<file path="src/rtl/itch_msg_assembler_if.sv">
// Stream-in / message-out bundle between the ITCH byte source, the assembler
// and the downstream decoders.
interface itch_msg_assembler_if #(
  parameter int MAX_BYTES = 64
);
  logic                   in_valid;
  logic [7:0]             in_byte;
  logic [8*MAX_BYTES-1:0] payload;
  logic                   payload_valid;
  logic [7:0]             msg_type;
  logic [15:0]            msg_len;
  logic                   add_order_valid;
  logic                   truncated;
  logic                   len_err;
  logic [31:0]            msg_count;

  modport master (
    output in_valid, in_byte,
    input  payload, payload_valid, msg_type, msg_len,
    input  add_order_valid, truncated, len_err, msg_count
  );

  modport slave (
    input  in_valid, in_byte,
    output payload, payload_valid, msg_type, msg_len,
    output add_order_valid, truncated, len_err, msg_count
  );
endinterface

</file>
<file path="src/rtl/itch_msg_assembler.sv">
// Packs length-prefixed ITCH messages into a left-aligned payload and strobes
// them out; optional add-order length check enabled by ITCH_LEN_CHECK_EN.
module itch_msg_assembler #(
  parameter int         MAX_BYTES      = 64,
  parameter logic [7:0] ADD_ORDER_TYPE = 8'h41,
  parameter int         ADD_ORDER_LEN  = 36
) (
  input logic                  clk,
  input logic                  rst,
  itch_msg_assembler_if.slave  bus
);
  localparam int          PW      = 8 * MAX_BYTES;
  localparam logic [15:0] MAX_LEN = 16'(MAX_BYTES);
  localparam logic [15:0] AO_LEN  = 16'(ADD_ORDER_LEN);
`ifdef ITCH_LEN_CHECK_EN
  localparam bit LEN_CHECK = 1'b1;
`else
  localparam bit LEN_CHECK = 1'b0;
`endif

  typedef enum logic [1:0] {LEN_HI, LEN_LO, BODY} state_t;

  state_t        state_q, state_d;
  logic [15:0]   len_q, len_d;
  logic [15:0]   cnt_q, cnt_d;
  logic [PW-1:0] buf_q, buf_d;
  logic          done;

  logic [PW-1:0] payload_q, payload_d;
  logic [7:0]    msg_type_q, msg_type_d;
  logic [15:0]   msg_len_q, msg_len_d;
  logic          trunc_q, trunc_d;
  logic          pv_q, pv_d;
  logic          aov_q, aov_d;
  logic          lerr_q, lerr_d;
  logic [31:0]   msg_cnt_q, msg_cnt_d;

  logic [7:0]    type_now;
  logic          trunc_now;
  logic          len_ok;
  logic          is_add;

  // Frame parser: length prefix, then body bytes into the staging buffer.
  always_comb begin
    state_d = state_q;
    len_d   = len_q;
    cnt_d   = cnt_q;
    buf_d   = buf_q;
    done    = 1'b0;
    case (state_q)
      LEN_HI: begin
        if (bus.in_valid) begin
          len_d   = {bus.in_byte, 8'h00};
          state_d = LEN_LO;
        end
      end
      LEN_LO: begin
        if (bus.in_valid) begin
          len_d = {len_q[15:8], bus.in_byte};
          if (len_d != 16'd0) begin
            buf_d   = '0;
            cnt_d   = '0;
            state_d = BODY;
          end else begin
            state_d = LEN_HI;
          end
        end
      end
      BODY: begin
        if (bus.in_valid) begin
          for (int i = 0; i < MAX_BYTES; i++) begin
            if (cnt_q == 16'(i)) buf_d[PW-1-8*i -: 8] = bus.in_byte;
          end
          cnt_d = cnt_q + 16'd1;
          if (cnt_d == len_q) begin
            done    = 1'b1;
            state_d = LEN_HI;
          end
        end
      end
      default: state_d = LEN_HI;
    endcase
  end

  // Output stage: captured only at message end so decoders see a stable word.
  always_comb begin
    type_now   = buf_d[PW-1 -: 8];
    trunc_now  = (len_q > MAX_LEN);
    len_ok     = !LEN_CHECK || (len_q == AO_LEN);
    is_add     = (type_now == ADD_ORDER_TYPE);
    payload_d  = payload_q;
    msg_type_d = msg_type_q;
    msg_len_d  = msg_len_q;
    trunc_d    = trunc_q;
    msg_cnt_d  = msg_cnt_q;
    pv_d       = 1'b0;
    aov_d      = 1'b0;
    lerr_d     = 1'b0;
    if (done) begin
      payload_d  = buf_d;
      msg_type_d = type_now;
      msg_len_d  = len_q;
      trunc_d    = trunc_now;
      msg_cnt_d  = msg_cnt_q + 32'd1;
      pv_d       = 1'b1;
      aov_d      = is_add && !trunc_now && len_ok;
      lerr_d     = is_add && !len_ok;
    end
  end

  always_ff @(posedge clk) begin
    buf_q <= buf_d;
    if (rst) begin
      state_q    <= LEN_HI;
      len_q      <= '0;
      cnt_q      <= '0;
      payload_q  <= '0;
      msg_type_q <= '0;
      msg_len_q  <= '0;
      trunc_q    <= 1'b0;
      pv_q       <= 1'b0;
      aov_q      <= 1'b0;
      lerr_q     <= 1'b0;
      msg_cnt_q  <= '0;
    end else begin
      state_q    <= state_d;
      len_q      <= len_d;
      cnt_q      <= cnt_d;
      payload_q  <= payload_d;
      msg_type_q <= msg_type_d;
      msg_len_q  <= msg_len_d;
      trunc_q    <= trunc_d;
      pv_q       <= pv_d;
      aov_q      <= aov_d;
      lerr_q     <= lerr_d;
      msg_cnt_q  <= msg_cnt_d;
    end
  end

  assign bus.payload         = payload_q;
  assign bus.payload_valid   = pv_q;
  assign bus.msg_type        = msg_type_q;
  assign bus.msg_len         = msg_len_q;
  assign bus.truncated       = trunc_q;
  assign bus.add_order_valid = aov_q;
  assign bus.len_err         = lerr_q;
  assign bus.msg_count       = msg_cnt_q;

endmodule

</file>
<file path="src/flat_wrapper.sv">
// flat-port wrapper written by rule: the top's interface ports become plain ports
module itch_msg_assembler_flat 
#(
  parameter int         MAX_BYTES      = 64,
  parameter logic [7:0] ADD_ORDER_TYPE = 8'h41,
  parameter int         ADD_ORDER_LEN  = 36
)
  (clk, rst, bus_in_valid, bus_in_byte, bus_payload, bus_payload_valid, bus_msg_type, bus_msg_len, bus_add_order_valid, bus_truncated, bus_len_err, bus_msg_count);
  itch_msg_assembler_if #(.MAX_BYTES(MAX_BYTES)) bus_i ();
  input logic clk;
  input logic rst;
  input wire logic [$bits(bus_i.in_valid)-1:0] bus_in_valid;
  input wire logic [$bits(bus_i.in_byte)-1:0] bus_in_byte;
  output wire logic [$bits(bus_i.payload)-1:0] bus_payload;
  output wire logic [$bits(bus_i.payload_valid)-1:0] bus_payload_valid;
  output wire logic [$bits(bus_i.msg_type)-1:0] bus_msg_type;
  output wire logic [$bits(bus_i.msg_len)-1:0] bus_msg_len;
  output wire logic [$bits(bus_i.add_order_valid)-1:0] bus_add_order_valid;
  output wire logic [$bits(bus_i.truncated)-1:0] bus_truncated;
  output wire logic [$bits(bus_i.len_err)-1:0] bus_len_err;
  output wire logic [$bits(bus_i.msg_count)-1:0] bus_msg_count;
  assign bus_i.in_valid = bus_in_valid;
  assign bus_i.in_byte = bus_in_byte;
  assign bus_payload = bus_i.payload;
  assign bus_payload_valid = bus_i.payload_valid;
  assign bus_msg_type = bus_i.msg_type;
  assign bus_msg_len = bus_i.msg_len;
  assign bus_add_order_valid = bus_i.add_order_valid;
  assign bus_truncated = bus_i.truncated;
  assign bus_len_err = bus_i.len_err;
  assign bus_msg_count = bus_i.msg_count;
  itch_msg_assembler #(.MAX_BYTES(MAX_BYTES), .ADD_ORDER_TYPE(ADD_ORDER_TYPE), .ADD_ORDER_LEN(ADD_ORDER_LEN)) u_core (.clk(clk), .rst(rst), .bus(bus_i));
endmodule
</file>
<file path="config.mk">
export PLATFORM = asap7
export DESIGN_NAME = itch_msg_assembler_flat
export DESIGN_NICKNAME = d
export VERILOG_FILES = /design/src/rtl/itch_msg_assembler_if.sv /design/src/rtl/itch_msg_assembler.sv /design/src/flat_wrapper.sv
export SDC_FILE = /design/constraint.sdc
export NUM_CORES = 2
export LEC_CHECK = 0
export BUFFER_PORTS_ARGS = -buffer_cell BUFx2_ASAP7_75t_R
export CORE_MARGIN = 2
export CORE_UTILIZATION = 55
export CORNER = WC
export DETAILED_ROUTE_END_ITERATION = 6
export GPL_TIMING_DRIVEN = 0
export HOLD_SLACK_MARGIN = 10.0
export PLACE_DENSITY = 0.83
export SLEW_MARGIN = 10
export SYNTH_ARGS = -nofsm -noshare
export SYNTH_HDL_FRONTEND = slang
export SYNTH_SLANG_ARGS = --single-unit
export TNS_END_PERCENT = 30
</file>
<file path="constraint.sdc">
# times in ps, capacitances in fF
create_clock -name clk -period 2170 [get_ports clk]
set_input_delay 542.5 -clock clk [delete_from_list [all_inputs] [get_ports clk]]
set_output_delay 542.5 -clock clk [all_outputs]
set_load 1 [all_outputs]
</file>
==> results.ini <==
[setup_path]
path_cells=BUFx2 -> OR4x1 -> OR5x1 -> OA21x2 -> NOR2x1 -> BUFx2 -> AOI21x1 -> OAI22x1 -> OA211x2 -> BUFx2
worst-path-stages=10
cp_data_required_time_ps=2299
r2r-end=u_core.bus.payload[0]
cp_num_buf_inv=3
worst_path_largest_cell_delay_ps=111
reg2reg_setup_slack_ps=1315
cp-end-kind=flip-flop
cpLargestDelayFamily=compound AO/OA/AOI/OAI gates
cp.arrival_ps=1191
critical_path_peak_fanout=10
crit_path_frequent_cell=BUFx2
r2r-start=u_core.cnt_q[0]
start_kind=input port
crit_slowest_cell=BUFx2
worstSetupStartpoint=bus_in_byte[5]
crit_type=input port to flip-flop
r2r.worst_path.cells=12

[clock_tree]
cts-root-buf=BUFx8
clkLatencyLatePin_ps=163
clock-sinks=1109
cts.repair.resized=0
htree_levels=2
cts_setup_buffers=0
cts_tree=done
clk_pin_slew_worst_paths_ps=27
ctsLongestPathBuffers=3
holdBufCountCts=0
cts_buffers=58

[routing]
drt-initial-drc-count=1214
drc=0
drt_wl_total_um=17100
wl_m3_um=8130
dr_wl_m4_um=2190
m2Wirelength_um=6240
vias_per_cell=7.67
drt_pass1_iterations=4
ant_nets=0
vias=45100
wl_per_cell_um=2.90
highest_layer=M6

[die]
die_w_um=38.6
die_y_um=38.6
top_level_ports=583
core_mm2=0.00119
dieArea_mm2=0.00149
core.rowCount=127
initial_core_util_pct=55.7

[power_and_ir_drop]
ir_worst_vdd_v=0.000853
power.leakage_nw=11400
power_density_mw_per_mm2=1200

[sta]
fin_crit_ps=1063
drv_slew=0
rsz0062_at_grt=no
fin_crit_sh_pct=49.0
timing.fmax_ghz=0.941
slew_headroom_pct=30.7
worst_slew_pin_slew_ps=222
finalSetupViolations=0
finalClockSkew_ps=20.0
finalSetupTns_ps=0
setup_slack_ps=1107
hold_viol_final=0

[place]
pre_cts_slack_ps=966
dpl.hpwl_um=12700
gp_congestion=0.592
port-buffer-count=577

[layout]
drive_above_1_share_pct=39.9
fillers=5584
multiInputGateArea_um2=244
antenna_cells=0
syn2layout_area_growth_pct=11.6
seq_area_um2=323
layout.nets=5532

[synthesis]
yosysWarnings=1
synth_seq_area_share_pct=49.0
synth.area.top_cells=DFFHQNx1 49%, OA211x2 9.6%, NAND2x1 7.8%
synthCells=4884
ys_seq_elements=1109
synth-main-ff-cell=DFFHQNx1
synth.most_common_cell=DFFHQNx1
yosysTopAreaCell=DFFHQNx1
ys_async_sr_fraction_pct=0
syn-num-nets=4895
synth_commonest_cells=1109 x DFFHQNx1, 693 x BUFx2, 598 x INVx1
synth_area_um2=660
syn_avg_cell_area_um2=0.135
ys_types=29
yosys.area.top_type_share_pct=49.0

[grt]
grt.overflow.total=0
grt_pass1_vias=39500
grt_pass1_wl_um=24400
grt.total_usage_pct=13.2
grt_max_degree=26

[min_path]
hold_class=flip-flop to flip-flop
min_to=u_core.buf_q[167]
min_from=u_core.buf_q[167]
whs_path_depth=1

[flow_run]
drv_cap=0

[run_status]
status=complete, no violations

-- power by group --
part	total [mW]	internal (mW)	leakage [nW]	switching (mW)
logic	0.0509	0.0120	8130	0.0307
clock network	0.344	0.180	525	0.164
registers	0.487	0.483	2780	0.00200
total	0.883	0.674	11400	0.197
-- sequential cells by signal, indices dropped and copies added (netlist names) --
| name | flops |
|---|---|
| u_core.bus.payload | 504 |
| u_core.buf_q | 512 |
| u_core.bus.msg_len | 16 |
| u_core.bus.truncated | 1 |
| u_core.len_q | 16 |
| u_core.bus.msg_count | 32 |
| u_core.cnt_q | 16 |
| u_core.bus.add_order_valid | 1 |
| u_core.bus.msg_type | 8 |
| u_core.state_q | 2 |
| u_core.bus.payload_valid | 1 |
-- cell usage in the layout (no fill, tap or decap), types with 6 or more instances in the layout --
master	synthesis	routed
AND5x1	13	13
OAI21x1	34	34
OR2x2	20	20
AO22x1	8	8
AOI21x1	51	51
BUFx2	693	1281
NOR2x1	211	211
OAI22x1	330	330
OR4x1	22	22
BUFx16f	0	54
DFFHQNx1	1109	1109
OR3x1	50	50
AND2x2	42	42
OA21x2	26	26
XOR2x2	9	9
BUFx10	0	6
INVx3	0	12
BUFx4f	0	6
AND3x1	55	55
INVx1	598	598
BUFx3	180	180
NAND2x1	592	592
AND4x1	19	19
XNOR2x2	19	19
OR5x1	20	20
OA211x2	546	546
AO21x1	223	223
-- metrics by stage --
stage	cell area [µm²]	hold slack, ps	total power [mW]	utilization, %	instances
after floorplan	660	71.2	0.544	-	4884
after global placement	711	72.6	0.554	60.0	5779
after detailed placement	711	73.0	0.555	60.0	5779
after CTS	737	73.3	0.882	62.2	5886
after global routing	737	74.5	0.897	62.2	5886
final	737	73.1	0.883	62.2	5886
-- how the worst max path moves through the flow --
stage	endpoint	slack (ps)
floorplan	u_core.bus.payload[296]	1082
global placement	u_core.bus.payload[311]	972
detailed placement	u_core.bus.payload[311]	966
CTS	u_core.bus.payload[198]	1127
global route	u_core.bus.payload[311]	1110
finish	u_core.bus.payload[195]	1107
-- cells by family after synthesis --
group                  share of synthesized area [%]
AO/OA/AOI/OAI                                   22.0
XOR/XNOR                                       0.680
buffers and inverters                           14.1
flip-flops                                      49.0
other                                        0.00663
AND/OR/NAND/NOR                                 14.2
-- final cells by class --
cell class,count,share of cell area [%]
buffer,877,9.07
clock buffer,87,3.14
clock inverter,20,0.307
inverter,598,3.55
multi-input combinational,2299,33.1
sequential,1109,43.9
tap,318,1.26
tie,1,0.00594
timing repair buffer,577,5.71
-- routing by layer --
metal / global-route usage (%) / vias up
M1: - / 16900
M2: 30.5 / 24600
M3: 26.7 / 3186
M4: 4.74 / 445
M5: 2.28 / 6
M6: 0 / 0
M7: 0 / -
-- worst reg2reg max path, stage delays in order (launching register included) --
cell      delay (ps)
DFFHQNx1          76
BUFx3             43
OR5x1             97
NOR2x1            48
XNOR2x2           67
OR5x1             70
OR4x1             67
OR5x1             67
BUFx3             50
BUFx2             76
BUFx2             82
OA211x2           64
BUFx2             31
Power figures use the tool's default switching activity.
